--- config.mk ---
export PLATFORM = asap7
export DESIGN_NAME = lif_membrane_acc_flat
export DESIGN_NICKNAME = d
export VERILOG_FILES = /design/src/rtl/lif_membrane_acc_if.sv /design/src/rtl/lif_membrane_acc.sv /design/src/flat_wrapper.sv
export SDC_FILE = /design/constraint.sdc
export NUM_CORES = 1
export LEC_CHECK = 0
export ABC_CLOCK_PERIOD_IN_PS = 630
export BUFFER_PORTS_ARGS = -buffer_cell BUFx2_ASAP7_75t_R
export CAP_MARGIN = 0
export CORE_ASPECT_RATIO = 2
export CORE_MARGIN = 0.75
export CORE_UTILIZATION = 55
export CORNER = TC
export CTS_BUF_LIST = BUFx8_ASAP7_75t_R
export DETAILED_ROUTE_END_ITERATION = 6
export MAX_ROUTING_LAYER = M5
export PLACE_DENSITY_LB_ADDON = 0.1
export SLEW_MARGIN = 20
export SYNTH_ARGS = -nofsm -noshare
export SYNTH_HDL_FRONTEND = slang
export SYNTH_SLANG_ARGS = --single-unit
--- constraint.sdc ---
# times in ps, capacitances in fF
create_clock -name clk -period 630 [get_ports clk]
set_input_delay 126 -clock clk [delete_from_list [all_inputs] [get_ports clk]]
set_output_delay 126 -clock clk [all_outputs]
set_load 2 [all_outputs]
--- src/rtl/lif_membrane_acc_if.sv ---
// Handshake/data bundle between the LIF membrane accumulator and its environment.
//   start     : one-cycle pulse that begins a timestep
//   spk_in    : presynaptic spike vector, bit i gates weight i
//   weights   : packed signed 8-bit weights, weight i = weights[8*i+7:8*i]
//   spk       : downstream comparator result, combinational on acc_out
//   acc_out   : membrane potential register (0..V_MAX)
//   acc_valid : high only while spk is being sampled
//   busy      : high whenever the accumulator is not idle
//   done      : one-cycle end-of-timestep pulse
//   spk_out   : neuron spike for this timestep, valid while done is high
// master = stimulus/comparator side, slave = accumulator side.
interface lif_membrane_acc_if #(
   parameter int unsigned N_IN = 8
);
   logic                start;
   logic [N_IN-1:0]     spk_in;
   logic [8*N_IN-1:0]   weights;
   logic                spk;
   logic [7:0]          acc_out;
   logic                acc_valid;
   logic                busy;
   logic                done;
   logic                spk_out;

   modport master (
      output start, spk_in, weights, spk,
      input  acc_out, acc_valid, busy, done, spk_out
   );

   modport slave (
      input  start, spk_in, weights, spk,
      output acc_out, acc_valid, busy, done, spk_out
   );
endinterface

--- src/rtl/lif_membrane_acc.sv ---
// Leaky integrate-and-fire membrane accumulator for a single neuron.
// Each timestep serially adds the spike-gated weights (clamped to 0..V_MAX after every add),
// applies a shift-based leak, then samples the external comparator's spk in one EVAL cycle.
// A spike clears the membrane and starts a refractory period of REFRAC timesteps during
// which start pulses only produce an empty done.
// Ports:
//   clk    : rising-edge clock
//   rst_n  : asynchronous active-low reset
//   bus_io : lif_membrane_acc_if slave modport (start/spk_in/weights/spk in,
//            acc_out/acc_valid/busy/done/spk_out out)
module lif_membrane_acc #(
   parameter int unsigned N_IN       = 8,
   parameter int unsigned LEAK_SHIFT = 3,
   parameter int unsigned REFRAC     = 2,
   parameter int unsigned V_MAX      = 127
) (
   input  logic                 clk,
   input  logic                 rst_n,
   lif_membrane_acc_if.slave    bus_io
);

   localparam int unsigned     IdxW       = (N_IN > 1) ? $clog2(N_IN) : 1;
   localparam int unsigned     RcW        = (REFRAC > 0) ? $clog2(REFRAC + 1) : 1;
   localparam logic [7:0]      VMax       = 8'(V_MAX);
   localparam logic [IdxW-1:0] IdxLast    = IdxW'(N_IN - 1);
   localparam logic [RcW-1:0]  RefracInit = RcW'(REFRAC);

   typedef enum logic [2:0] {
      StIdle,
      StInteg,
      StLeak,
      StEval,
      StFin,
      StRefr
   } state_e;

   state_e              state_q;
   logic [7:0]          v_q;
   logic [RcW-1:0]      refrac_q;
   logic [IdxW-1:0]     idx_q;
   logic [N_IN-1:0]     spk_lat_q;
   logic [8*N_IN-1:0]   w_lat_q;
   logic                acc_valid_q;
   logic                busy_q;
   logic                done_q;
   logic                spk_out_q;

   logic [7:0]          w_sel;
   logic signed [8:0]   sum;
   logic [7:0]          v_add;
   logic [7:0]          v_leak;

   // 9-bit signed add covers 0..127 plus -128..127 without overflow.
   always_comb begin
      w_sel = w_lat_q[{idx_q, 3'b000} +: 8];
      sum   = $signed({1'b0, v_q}) + $signed({w_sel[7], w_sel});
      if (sum[8]) begin
         v_add = '0;
      end else if (sum[7:0] > VMax) begin
         v_add = VMax;
      end else begin
         v_add = sum[7:0];
      end
      // v_q is never negative, so a logical shift is the right leak.
      v_leak = v_q - (v_q >> LEAK_SHIFT);
   end

   always_ff @(posedge clk or negedge rst_n) begin
      if (!rst_n) begin
         state_q     <= StIdle;
         v_q         <= '0;
         refrac_q    <= '0;
         idx_q       <= '0;
         spk_lat_q   <= '0;
         w_lat_q     <= '0;
         acc_valid_q <= 1'b0;
         busy_q      <= 1'b0;
         done_q      <= 1'b0;
         spk_out_q   <= 1'b0;
      end else begin
         unique case (state_q)
            StIdle: begin
               if (bus_io.start) begin
                  busy_q <= 1'b1;
                  if (refrac_q == '0) begin
                     spk_lat_q <= bus_io.spk_in;
                     w_lat_q   <= bus_io.weights;
                     idx_q     <= '0;
                     state_q   <= StInteg;
                  end else begin
                     state_q <= StRefr;
                  end
               end
            end
            StInteg: begin
               if (spk_lat_q[idx_q]) begin
                  v_q <= v_add;
               end
               if (idx_q == IdxLast) begin
                  state_q <= StLeak;
               end else begin
                  idx_q <= idx_q + 1'b1;
               end
            end
            StLeak: begin
               v_q         <= v_leak;
               acc_valid_q <= 1'b1;
               state_q     <= StEval;
            end
            StEval: begin
               // spk_out_q doubles as the latched spike for the FIN cycle.
               acc_valid_q <= 1'b0;
               done_q      <= 1'b1;
               spk_out_q   <= bus_io.spk;
               if (bus_io.spk) begin
                  v_q      <= '0;
                  refrac_q <= RefracInit;
               end
               state_q <= StFin;
            end
            StFin: begin
               done_q    <= 1'b0;
               spk_out_q <= 1'b0;
               busy_q    <= 1'b0;
               state_q   <= StIdle;
            end
            StRefr: begin
               refrac_q  <= refrac_q - 1'b1;
               done_q    <= 1'b1;
               spk_out_q <= 1'b0;
               state_q   <= StFin;
            end
            default: begin
               state_q <= StIdle;
            end
         endcase
      end
   end

   assign bus_io.acc_out   = v_q;
   assign bus_io.acc_valid = acc_valid_q;
   assign bus_io.busy      = busy_q;
   assign bus_io.done      = done_q;
   assign bus_io.spk_out   = spk_out_q;

endmodule

--- src/flat_wrapper.sv ---
// flat-port wrapper written by rule: the top's interface ports become plain ports
module lif_membrane_acc_flat 
#(
   parameter int unsigned N_IN       = 8,
   parameter int unsigned LEAK_SHIFT = 3,
   parameter int unsigned REFRAC     = 2,
   parameter int unsigned V_MAX      = 127
)
  (clk, rst_n, bus_io_start, bus_io_spk_in, bus_io_weights, bus_io_spk, bus_io_acc_out, bus_io_acc_valid, bus_io_busy, bus_io_done, bus_io_spk_out);
  lif_membrane_acc_if #(.N_IN(N_IN)) bus_io_i ();
  input  logic clk;
  input  logic rst_n;
  input wire logic [$bits(bus_io_i.start)-1:0] bus_io_start;
  input wire logic [$bits(bus_io_i.spk_in)-1:0] bus_io_spk_in;
  input wire logic [$bits(bus_io_i.weights)-1:0] bus_io_weights;
  input wire logic [$bits(bus_io_i.spk)-1:0] bus_io_spk;
  output wire logic [$bits(bus_io_i.acc_out)-1:0] bus_io_acc_out;
  output wire logic [$bits(bus_io_i.acc_valid)-1:0] bus_io_acc_valid;
  output wire logic [$bits(bus_io_i.busy)-1:0] bus_io_busy;
  output wire logic [$bits(bus_io_i.done)-1:0] bus_io_done;
  output wire logic [$bits(bus_io_i.spk_out)-1:0] bus_io_spk_out;
  assign bus_io_i.start = bus_io_start;
  assign bus_io_i.spk_in = bus_io_spk_in;
  assign bus_io_i.weights = bus_io_weights;
  assign bus_io_i.spk = bus_io_spk;
  assign bus_io_acc_out = bus_io_i.acc_out;
  assign bus_io_acc_valid = bus_io_i.acc_valid;
  assign bus_io_busy = bus_io_i.busy;
  assign bus_io_done = bus_io_i.done;
  assign bus_io_spk_out = bus_io_i.spk_out;
  lif_membrane_acc #(.N_IN(N_IN), .LEAK_SHIFT(LEAK_SHIFT), .REFRAC(REFRAC), .V_MAX(V_MAX)) u_core (.clk(clk), .rst_n(rst_n), .bus_io(bus_io_i));
endmodule
## After elaboration in Yosys (flattened, before gate mapping)

Index checks and enable logic that the tools add are counted.

- Input bits: 76
- Output and inout port bits: 12
- Word-level logic and storage cells: 68
- Register bits after elaboration: 92

- Equal/unequal tests: 12
- $lt $le $gt $ge: 2
- Reductions and logical operators: 17
- Shift-type cells: 1
- $add $sub $neg: 4
- Mux-type cells: 22

Operators by type and width:

| operator | number |
|---|---|
| $shiftx 64x7->8 | 1 |
| $mux 8 | 4 |
| $pmux 8 s3 | 1 |
| $mux 3 | 6 |
| $pmux 3 s4 | 1 |
| $reduce_bool 2->1 | 6 |
| $add 9x8->9 | 1 |
| $eq 3x3->1 const B | 3 |
| $gt 8x7->1 const B | 1 |
| $pmux 1 s2 | 4 |
| $sub 8x5->8 | 1 |
| $eq 3x2->1 const B | 2 |
| $ne 2x1->1 const B | 3 |
| $ne 2x2->1 const B | 3 |
| $pmux 3 s2 | 1 |
| $reduce_and 2->1 | 3 |
| $reduce_and 3->1 | 2 |
| $lt 3x4->1 const B | 1 |
| $pmux 2 s2 | 1 |
| $reduce_and 4->1 | 1 |
| $reduce_or 2->1 | 2 |
| $add 3x1->3 const B | 1 |
| $bmux 1 s3 | 1 |
| $eq 3x1->1 const B | 1 |
| other kinds (6) | 7 |

## Longest topological paths before layout

Gate-level depths: netlist of run 1.

- Depth after elaboration: 7
- Mapped depth: 16
- Mapped depth without buffers: 13

## Least setup slack after synthesis of run 1

OpenSTA, ideal clock, no wires.

- Kind: register to register
- From: reg u_core.idx_q[0]
- To: reg u_core.v_q[2] (netlist: u_core.bus_io.acc_out[2])
- Stages on the path, launching flop included: 17
- Arrival time: 552.4 ps
- Data required time: 621.6 ps
- Buffers on the path: 3
- Period minus slack after synthesis: 560.8 ps
- Path slack: 69.2 ps
- Cells stage by stage: DFFASRHQNx1 BUFx2 BUFx2 BUFx2 NAND2x1 OA211x2 OR3x1 OA21x2 FAx1 FAx1 OR2x2 OA31x2 AO221x1 NAND2x1 XNOR2x2 OA21x2 AO21x2

- Longest elaborated chain between the ends: 7
- Elaborated cells between the ends (all ways): 11
- Classes of those cells: add/sub: 1; order compare: 1; eq/ne: 1; shift: 1; mux: 6; reduce/logical: 1

Ends and longest elaborated chain:

| what | line | text |
|---|---|---|
| start, declared | lif_membrane_acc.sv:40 | `logic [IdxW-1:0] idx_q;` |
| start signal, assigned | lif_membrane_acc.sv:102 | `idx_q <= idx_q + 1'b1;` |
| $shiftx 64x7->8 | lif_membrane_acc.sv:55 | `w_sel = w_lat_q[{idx_q, 3'b000} +: 8];` |
| $add 9x8->9 | lif_membrane_acc.sv:56 | `sum = $signed({1'b0, v_q}) + $signed({w_sel[7], w_sel});` |
| $gt 8x7->1 | lif_membrane_acc.sv:59 | `end else if (sum[7:0] > VMax) begin` |
| $mux 8 | lif_membrane_acc.sv:59 |  |
| $mux 8 | lif_membrane_acc.sv:57 | `if (sum[8]) begin` |
| $mux 8 | lif_membrane_acc.sv:96 | `if (spk_lat_q[idx_q]) begin` |
| $pmux 8 s3 | lif_membrane_acc.sv:81 | `unique case (state_q)` |
| end signal, assigned | lif_membrane_acc.sv:97 | `v_q <= v_add;` |
| end signal, assigned | lif_membrane_acc.sv:106 | `v_q <= v_leak;` |
| end, declared | lif_membrane_acc.sv:38 | `logic [7:0] v_q;` |

Parallel ways exist; a longest one is shown, timed or not. The select of a mux whose other input is x is not followed.
A chain may end at the register's enable or synchronous reset.

## Worst setup path after layout of run 1

Ends and elaborated chain as after synthesis.

==> run_results.csv, run 1 <==
group,metric,value,unit
sta,final.setup_skew,3.82,ps
drt,dr.first_iter.drc_count,155,
cts,cts_buffers,9,
global_routing,grt_use_total,0.143,
power_and_ir_drop,irDropWorstVdd,3510,µV
global_routing,grt_pass1_vias,5306,
global_routing,top_usage_layer,"M3",
global_routing,grt-ovfl-total,0,
drt,viasPerCell,6.43,
final_layout,layout-drive-gt1-share,0.305,
place,routabilityCongestion,0.702,
sta,rsz0062_at_grt,"false",
drt,drc_errors,0,
critical_path,crit_buf_inv,1,
logic_synthesis,synthDistinctLibCells,37,
sta,whs,56.0,ps
cts,cts_resized,0,
place,post-dp-hpwl,1270,µm
final_layout,final_util,0.661,
drt,wl,1600,µm
place,numPortBuffers,87,
sta,finalSetupTns,0,ps
sta,max_freq,1890,MHz
logic_synthesis,yosysTopAreaCell,"DFFASRHQNx1",
logic_synthesis,synth_top_area_frac,0.441,
critical_path,max_stage_delay,60,ps
logic_synthesis,synth_cells,561,
floorplan,fp.dieArea,184,µm²
logic_synthesis,ys.flop_type,"DFFASRHQNx1",
sta,worst_pin_slew,233,ps
cts,cts_root_buffer,"BUFx8",
critical_path,start_kind,"flip-flop",
global_routing,grt_max_degree,73,
final_layout,multiInputGateArea,39.1,µm²
critical_path,path_cells,"BUFx3 -> NAND2x1 -> OA211x2 -> OR3x1 -> AND3x1 -> FAx1 -> FAx1 -> OR2x2 -> OA31x2 -> AO221x1 -> NAND2x1 -> XNOR2x2 -> OA21x2 -> AO21x2",
logic_synthesis,yosysWarningCount,1,
cts,ctsLongestPathBuffers,2,
power_and_ir_drop,powerDensity,13500,nW/µm²
logic_synthesis,netlist_area,79.2,µm²
status,status,"finished, final reports clean",
cts,cts_tree,"built",
global_routing,grt_use_m3,0.255,
cts,cts_hold_buf,0,
power_and_ir_drop,leakage,56.4,nW
logic_synthesis,synth_most_common_cell,"DFFASRHQNx1",
drt,drt_pass1_iterations,4,
critical_path,critPathRequiredTime,679,ps
worst_hold_path,min_path_type,"reg -> reg",
global_routing,grt_pass1_wl,2570,µm
floorplan,rows,62,
sta,period_minus_slack,530,ps
floorplan,start_util,0.561,
logic_synthesis,ys_ff_latch,92,
floorplan,fp.dieH,18.5,µm
sta,worst_slack,99.5,ps
run,cap_violations,0,
final_layout,area_growth,17.7,%
final_layout,regArea,34.9,µm²
drt,vias,5479,
critical_path,crit_type,"reg -> reg",
cts,clkTransAtPathRegs,17,ps
logic_synthesis,ys_async_sr_fraction,1.00,
drt,wl_per_cell,1.88,µm
sta,finalMaxSlewViolations,0,
final_layout,fillCellCount,789,
sta,setup_violations,0,
critical_path,cp.arrival,579,ps
critical_path,crit_family,"compound AO/OA/AOI/OAI gates",
sta,slew_headroom,0.272,
floorplan,num_io_pins,88,
sta,period_share,0.842,
global_routing,m4_usage,0.0200,
global_routing,gr-usage-m2,0.217,
logic_synthesis,ys_top_cells_by_area,"DFFASRHQNx1 (44%), AO21x1 (9.7%), NOR2x1 (8.7%)",
floorplan,fp.dieW,9.98,µm
floorplan,core,141,µm²
cts,post-cts-setup-buffers,0,
cts,clk_latency,56,ps
final_layout,n_antenna_cell,0,
logic_synthesis,seq_area_frac_synth,0.441,
cts,htreeDepth,3,
drt,antenna_left,0,
cts,cts.sinks,92,
critical_path,critPathMaxFanout,29,
critical_path,cpMaxStageDelayCell,"DFFASRHQNx1",
critical_path,cp-end-kind,"flip-flop",
sta,hold_violations,0,
logic_synthesis,synth_commonest_cells,"DFFASRHQNx1 (92), AO21x1 (88), NOR2x1 (79), INVx1 (53), NAND2x1 (33)",
place,place_ws,110,ps
final_layout,nets,807,
logic_synthesis,synth_area_per_cell,0.141,µm²
per-layer routing:
metal	vias to the layer above	wire length [µm]
M3	270	940
M7	-	0
M1	2122	-
M2	3028	514
M4	59	86
M6	0	0
M5	0	63
final timing paths:
check / startpoint / to / slack, ps / cells past startpoint
setup reg to reg: u_core.idx_q[0] / u_core.bus_io.acc_out[2] / 100 / 14
max in group asynchronous: rst_n / u_core.w_lat_q[49] / 409 / 2
hold reg to reg: u_core.bus_io.acc_valid / u_core.bus_io.acc_valid / 56 / 1
hold / removal: u_core.bus_io.acc_valid / u_core.bus_io.acc_valid / 56 / 1
min in group asynchronous: rst_n / u_core.bus_io.acc_out[4] / 105 / 1
setup / recovery: u_core.idx_q[0] / u_core.bus_io.acc_out[2] / 100 / 14
power breakdown:
group | total (mW) | internal [mW] | switching [mW]
clock network | 0.110 | 0.0516 | 0.0584
logic | 0.748 | 0.396 | 0.352
registers | 0.402 | 0.309 | 0.0924
total | 1.26 | 0.757 | 0.503
cells in the final DEF, fill, tap and decap left out, drive strengths merged, types with 2 or more instances in the layout:
| cell | instances |
|---|---|
| BUF | 105 |
| AO21 | 95 |
| DFFASRHQN | 92 |
| TIEHI | 92 |
| NOR2 | 79 |
| INV | 59 |
| NAND2 | 33 |
| OA211 | 31 |
| AND2 | 23 |
| OA21 | 19 |
| OR3 | 13 |
| AND3 | 12 |
| AOI21 | 10 |
| XNOR2 | 10 |
| OR2 | 7 |
| OAI21 | 6 |
| FA | 6 |
| AO32 | 5 |
| OAI22 | 4 |
| AO211 | 3 |
| AO22 | 3 |
| OA31 | 3 |
| AO221 | 3 |
| AOI22 | 3 |
| OA33 | 2 |
| AO33 | 2 |
| AOI211 | 2 |
stage by stage:
stage	cells	total power, mW	instance area, µm²
6_report	852	1.26	93.2
5_1_grt	852	1.30	93.2
4_1_cts	852	1.26	93.2
3_5_place_dp	838	1.15	91.2
3_3_place_gp	838	1.14	91.2
2_1_floorplan	652	1.06	83.1
flip-flops by register name, summed over array words and instances, names as in the netlist:
name                     flops
u_core.w_lat_q              64
u_core.bus_io.acc_out        8
u_core.spk_lat_q             8
u_core.idx_q                 3
u_core.state_q               3
u_core.refrac_q              2
u_core.bus_io.acc_valid      1
u_core.bus_io.busy           1
u_core.bus_io.done           1
u_core.bus_io.spk_out        1
layout make-up:
type,count,area share
clock inverter,5,0.00391
timing repair buffer,96,0.0773
tie,92,0.0432
clock buffer,9,0.0169
multi-input combinational,380,0.420
sequential,92,0.374
tap,124,0.0388
inverter,54,0.0258
worst register-to-register path, delay by kind of cell, from the launching register on:
family          cells  stage delay (ps)
compound gates      5              150
fa+ha+maj           2               86
buf+inv             1               48
xor+xnor            1               45
flops               1               60
simple gates        5              136
cells by family (layout without fill, tap and decap cells):
group	Yosys count	count (layout)	synth area share
AND/OR/NAND/NOR	169	169	0.190
buffers and inverters	88	164	0.0648
AO/OA/AOI/OAI	193	193	0.264
flip-flops	92	92	0.441
XOR/XNOR	11	11	0.0223
other	1	92	0.000552
adder cells (fa/ha/maj)	7	7	0.0171
No activity file was read; power rests on OpenSTA's default activity.
==> run 2, diff against run 1 <==
ABC_CLOCK_PERIOD_IN_PS = 430   (was 630)
CORE_UTILIZATION = 54   (was 55)
clock period = 430 ps   (was 630 ps; I/O delays follow)
==> run 2 against run 1 <==
Effect of this change: the flow now finishes with violations (negative setup slack); global-route usage up 0.85 points; fmax increased by 6.7%; via count is 3.4% higher; worst hold slack worse by 10 ps; worst setup slack worse by 170 ps; cell count grew 6.0%; highest routed layer unchanged.
==> run_results.csv, run 2 (same netlist as run 1, synthesis figures left out) <==
group,metric,value,unit
status,status,"finished, violations left",
status,violations,"negative setup slack",
final_layout,final_area,98.3,µm²
cts,cts_root_buffer,"BUFx8",
final_layout,area_growth,24.1,%
floorplan,core,145,µm²
place,post_dp_cell_area,95.7,µm²
final_layout,largest-register,"u_core.w_lat_q",
global_routing,grt_use_total,0.152,
global_routing,grt_pass1_wl,2730,µm
critical_path,rr_startpoint,"u_core.idx_q[0]",
final_layout,layout-drive-gt1-share,0.350,
sta,finalSetupTns,-464,ps
floorplan,num_io_pins,88,
critical_path,cp.arrival,547,ps
cts,clkTransAtPathRegs,19,ps
worst_hold_path,min_path_type,"in -> async",
final_layout,final_cell_mix,"DFFASRHQNx1 (92), TIEHIx1 (92), AO21x1 (88)",
power_and_ir_drop,total_power,1.97,mW
place,routabilityCongestion,0.719,
cts,ctsLongestPathBuffers,2,
place,post-dp-hpwl,1370,µm
drt,antenna_left,0,
floorplan,fp.dieArea,187,µm²
cts,clk_latency,57,ps
place,dp.cells,885,
drt,vias,5666,
final_layout,fin_cells,903,
sta,rsz0062_at_grt,"true",
critical_path,critPathRequiredTime,480,ps
final_layout,n_antenna_cell,0,
power_and_ir_drop,leakage,63.0,nW
sta,period_share,1.16,
floorplan,fp.dieH,18.6,µm
sta,worst_pin_slew,164,ps
final_layout,largest_reg_flops,64,
sta,final.setup_skew,4.28,ps
sta,finalMaxSlewViolations,0,
floorplan,start_util,0.546,
critical_path,start_kind,"flip-flop",
global_routing,grt_pass1_vias,5794,
sta,slew_headroom,0.488,
critical_path,cp-end-kind,"flip-flop",
cts,htreeDepth,3,
drt,wl_per_cell,1.87,µm
sta,setup_violations,7,
floorplan,fp.dieW,10.1,µm
sta,max_freq,2010,MHz
power_and_ir_drop,irDropWorstVdd,5740,µV
sta,worst_slack,-67.3,ps
drt,viasPerCell,6.27,
drt,wl,1690,µm
cts,cts_tree,"built",
drt,dr.first_iter.drc_count,126,
critical_path,critPathLaunch,"u_core.idx_q[0]",
critical_path,critPathMaxFanout,12,
sta,hold_violations,0,
cts,cts_buffers,9,
run,cap_violations,0,
final_layout,final_util,0.677,
drt,drc_errors,0,
final_layout,fillCellCount,812,
drt,drt_pass1_iterations,4,
global_routing,grt-ovfl-total,0,
cts,cts_hold_buf,0,
critical_path,crit_type,"reg -> reg",
cts,cts.sinks,92,
floorplan,rows,63,
power_and_ir_drop,powerDensity,20000,nW/µm²
final_layout,nets,854,
sta,period_minus_slack,497,ps
global_routing,grt_max_degree,50,
place,numPortBuffers,87,
[run 2: cell type report]
class / count / area, µm² / share of cell area
clock buffer: 9 / 1.57 / 0.0160
clock inverter: 7 / 0.714 / 0.00727
inverter: 54 / 2.41 / 0.0245
multi-input combinational: 380 / 39.3 / 0.400
sequential: 92 / 34.9 / 0.355
tap: 126 / 3.67 / 0.0374
tie: 92 / 4.02 / 0.0409
timing repair buffer: 143 / 11.7 / 0.119
[run 2: power by group]
group | internal, mW | switching [mW] | total (mW)
clock | 0.0775 | 0.0919 | 0.169
sequential | 0.453 | 0.123 | 0.575
combinational | 0.672 | 0.552 | 1.22
total | 1.20 | 0.766 | 1.97
[run 2: per-stage QoR]
step / worst slack (ps) / hold slack (ps)
floorplan: -107 / 55.1
global placement: -63.6 / 57.0
detailed placement: -76.4 / 57.7
CTS: -68.0 / 47.1
global route: -83.2 / 45.8
finish: -67.3 / 45.9
[run 2: timing repair]
item                                    in CTS  in global routing
endpoints found under the setup margin       7                  7
pin swaps                                    2                  0
gates cloned                                 0                  0
gates resized for setup                      3                  1
setup buffers                                2                  0
[run 2: per-layer routing]
| metal | routed length [µm] | GRT usage | share of wire |
|---|---|---|---|
| M7 | 0 | - | 0 |
| M6 | 0 | - | 0 |
| M5 | 77 | 0.0451 | 0.046 |
| M4 | 83 | 0.0196 | 0.049 |
| M3 | 994 | 0.278 | 0.59 |
| M2 | 532 | 0.216 | 0.32 |
[run 2: path summary, 6_finish.rpt]
path                                            endpoint  slack [ps]  cells after the start
worst max-delay path            u_core.bus_io.acc_out[2]         -67                     14
worst min-delay path                  u_core.w_lat_q[59]          46                      1
worst max register to register  u_core.bus_io.acc_out[2]         -67                     14
worst min register to register   u_core.bus_io.acc_valid          56                      1
max in group asynchronous              u_core.w_lat_q[2]         290                      2
min in group clk                      u_core.w_lat_q[42]          48                      2
[run 2: critical path, stage by stage (launching register included)]
cell	delay, ps
DFFASRHQNx1	68
BUFx6f	30
NAND2x2	9
OA211x2	36
OR3x1	35
AND3x4	33
FAx1	38
FAx1	41
OR2x2	31
OA31x2	27
AO221x1	33
NAND2x1	14
XNOR2x2	44
OA21x2	27
AO21x2	23
==> run 3, diff against run 2 <==
PLACE_DENSITY = 0.8   (was not set)
PLACE_DENSITY_LB_ADDON = not set   (was 0.1)
==> run 3 against run 2 <==
Effect of this change: count of clock-buffer cells in the layout grew 1; largest power group unchanged; highest routed layer unchanged; the run still ends with negative setup slack unresolved; core utilization rose by 0.60 points; clock skew is 0.31 ps lower; critical path type unchanged; sequential share of layout area fell by 0.31 points; fmax up 0.67%; worst setup slack better by 3.3 ps; cell count is 0.55% higher.
==> run_results.csv, run 3 (same netlist as run 1, synthesis figures left out) <==
group,metric,value,unit
drt,antenna_left,0,
sta,final.setup_skew,3.97,ps
final_layout,largest-register,"u_core.w_lat_q",
sta,hold_violations,0,
critical_path,r2r_setup_slack,-64,ps
worst_hold_path,holdPathStages,2,
global_routing,grt_max_degree,58,
power_and_ir_drop,total_power,2.01,mW
worst_hold_path,hold_end,"u_core.w_lat_q[15]",
floorplan,fp.dieW,10.1,µm
critical_path,reg2reg_to,"u_core.bus_io.acc_out[2]",
global_routing,grt_pass1_wl,2710,µm
drt,m2_length,514,µm
status,violations,"negative setup slack",
critical_path,cp.arrival,544,ps
run,cap_violations,0,
sta,worst_slack,-64.0,ps
sta,max_freq,2020,MHz
floorplan,fp.dieH,18.6,µm
place,routabilityCongestion,0.661,
drt,wl_per_cell,1.86,µm
critical_path,worstRegToRegCells,13,
sta,period_minus_slack,494,ps
drt,drc_errors,0,
final_layout,area_growth,25.2,%
place,numPortBuffers,87,
cts,htreeDepth,3,
worst_hold_path,min_path_type,"in -> reg",
drt,vias,5892,
drt,dr.first_iter.drc_count,247,
cts,clk_latency,56,ps
critical_path,cpMaxStageDelayCell,"DFFASRHQNx1",
floorplan,core,145,µm²
critical_path,crit_buf_inv,1,
critical_path,cpMostUsedCell,"FAx1",
critical_path,max_stage_delay,75,ps
drt,drt_pass1_iterations,6,
drt,wl_m4,100,µm
sta,setup_violations,7,
critical_path,path_cells,"BUFx3 -> OA211x2 -> OR3x1 -> AND3x4 -> FAx1 -> FAx1 -> OR2x2 -> OA31x2 -> AO221x1 -> NAND2x1 -> XNOR2x2 -> OA21x2 -> AO21x2",
floorplan,rows,63,
cts,cts_buffers,9,
power_and_ir_drop,irDropWorstVdd,6030,µV
drt,viasPerCell,6.49,
final_layout,final_util,0.683,
final_layout,nets,859,
sta,worst_pin_slew,184,ps
final_layout,layout-drive-gt1-share,0.355,
cts,clkTransAtPathRegs,19,ps
cts,cts_root_buffer,"BUFx8",
sta,period_share,1.15,
global_routing,grt-ovfl-total,0,
critical_path,crit_family,"compound AO/OA/AOI/OAI gates",
cts,cts.sinks,92,
critical_path,critPathMaxFanout,7,
sta,slew_headroom,0.424,
sta,finalMaxSlewViolations,0,
place,post-dp-hpwl,1340,µm
worst_hold_path,worstHoldStart,"bus_io_weights[15]",
drt,maxUsedRoutingLayer,"M5",
cts,ctsLongestPathBuffers,2,
cts,cts_hold_buf,0,
final_layout,fillCellCount,770,
critical_path,start_kind,"flip-flop",
status,status,"finished, violations left",
drt,route.m3.wl,979,µm
final_layout,final_cell_mix,"DFFASRHQNx1 (92), TIEHIx1 (92), AO21x1 (88)",
power_and_ir_drop,leakage,64.8,nW
drt,wl,1690,µm
final_layout,n_antenna_cell,0,
global_routing,grt_use_total,0.148,
place,place_ws,-71.3,ps
global_routing,grt_pass1_vias,5808,
floorplan,fp.dieArea,187,µm²
floorplan,start_util,0.546,
critical_path,crit_type,"reg -> reg",
critical_path,cp-end-kind,"flip-flop",
final_layout,largest_reg_flops,64,
cts,cts_tree,"built",
critical_path,rr_startpoint,"u_core.idx_q[1]",
power_and_ir_drop,powerDensity,20200,nW/µm²
floorplan,num_io_pins,88,
critical_path,critPathRequiredTime,480,ps
sta,rsz0062_at_grt,"true",
-- run 3: cell types whose count changed in the layout (fill, tap and decap cells not counted), sizes merged --
cell | previous run | this run
BUF | 152 | 158
INV | 60 | 59
-- run 3: worst max-delay path by stage --
stage | start | to | slack (ps) | cells past startpoint
final | u_core.idx_q[1] | u_core.bus_io.acc_out[2] | -64 | 13
after global routing | u_core.idx_q[0] | u_core.bus_io.acc_out[2] | -77 | 15
after CTS | u_core.idx_q[0] | u_core.bus_io.acc_out[2] | -58 | 15
after detailed placement | u_core.idx_q[1] | u_core.bus_io.acc_out[2] | -71 | 13
after global placement | u_core.idx_q[1] | u_core.bus_io.acc_out[2] | -63 | 13
after floorplan | u_core.idx_q[0] | u_core.bus_io.acc_out[2] | -107 | 15
-- run 3: final cells by class --
| cell class | instances | area [µm²] | area share |
|---|---|---|---|
| Timing Repair Buffer | 148 | 12.4 | 0.125 |
| Tap cell | 126 | 3.67 | 0.0371 |
| Sequential cell | 92 | 34.9 | 0.352 |
| Clock inverter | 6 | 0.787 | 0.00794 |
| Inverter | 54 | 2.42 | 0.0244 |
| Multi-Input combinational cell | 380 | 39.2 | 0.396 |
| Clock buffer | 10 | 1.75 | 0.0176 |
| Tie cell | 92 | 4.02 | 0.0406 |
-- run 3: through the flow --
stage | TNS (ps) | cell area (µm²) | hold slack (ps) | instances
after floorplan | -747 | 83.6 | 55.1 | 652
after global placement | -438 | 95.8 | 56.8 | 883
after detailed placement | -494 | 95.8 | 57.1 | 883
after CTS | -403 | 98.6 | 47.8 | 902
after global routing | -540 | 99.2 | 46.1 | 908
final | -445 | 99.2 | 48.6 | 908
-- run 3: report_power, final --
group	switching, mW	leakage [nW]	internal [mW]
Sequential	0.121	16.5	0.453
Clock	0.0938	3.08	0.0870
Combinational	0.566	45.2	0.688
Total	0.780	64.8	1.23
-- run 3: worst reg2reg max path, stage by stage (launching register included) --
cell	delay, ps
DFFASRHQNx1	75
BUFx3	31
OA211x2	38
OR3x1	36
AND3x4	33
FAx1	36
FAx1	40
OR2x2	31
OA31x2	29
AO221x1	33
NAND2x1	13
XNOR2x2	45
OA21x2	28
AO21x2	23
-- run 3: per-layer routing --
| metal | vias up | global-route usage |
|---|---|---|
| M1 | 2228 | - |
| M2 | 3249 | 0.219 |
| M3 | 333 | 0.264 |
| M4 | 82 | 0.0156 |
| M5 | 0 | 0.0512 |
| M6 | 0 | - |
| M7 | - | - |
-- run 3: timing repair --
item	4_1_cts	5_1_grt
setup endpoints to repair	7	7
gates resized for setup	0	2
cloned	0	1
pin swaps	2	1
setup buffers	3	5
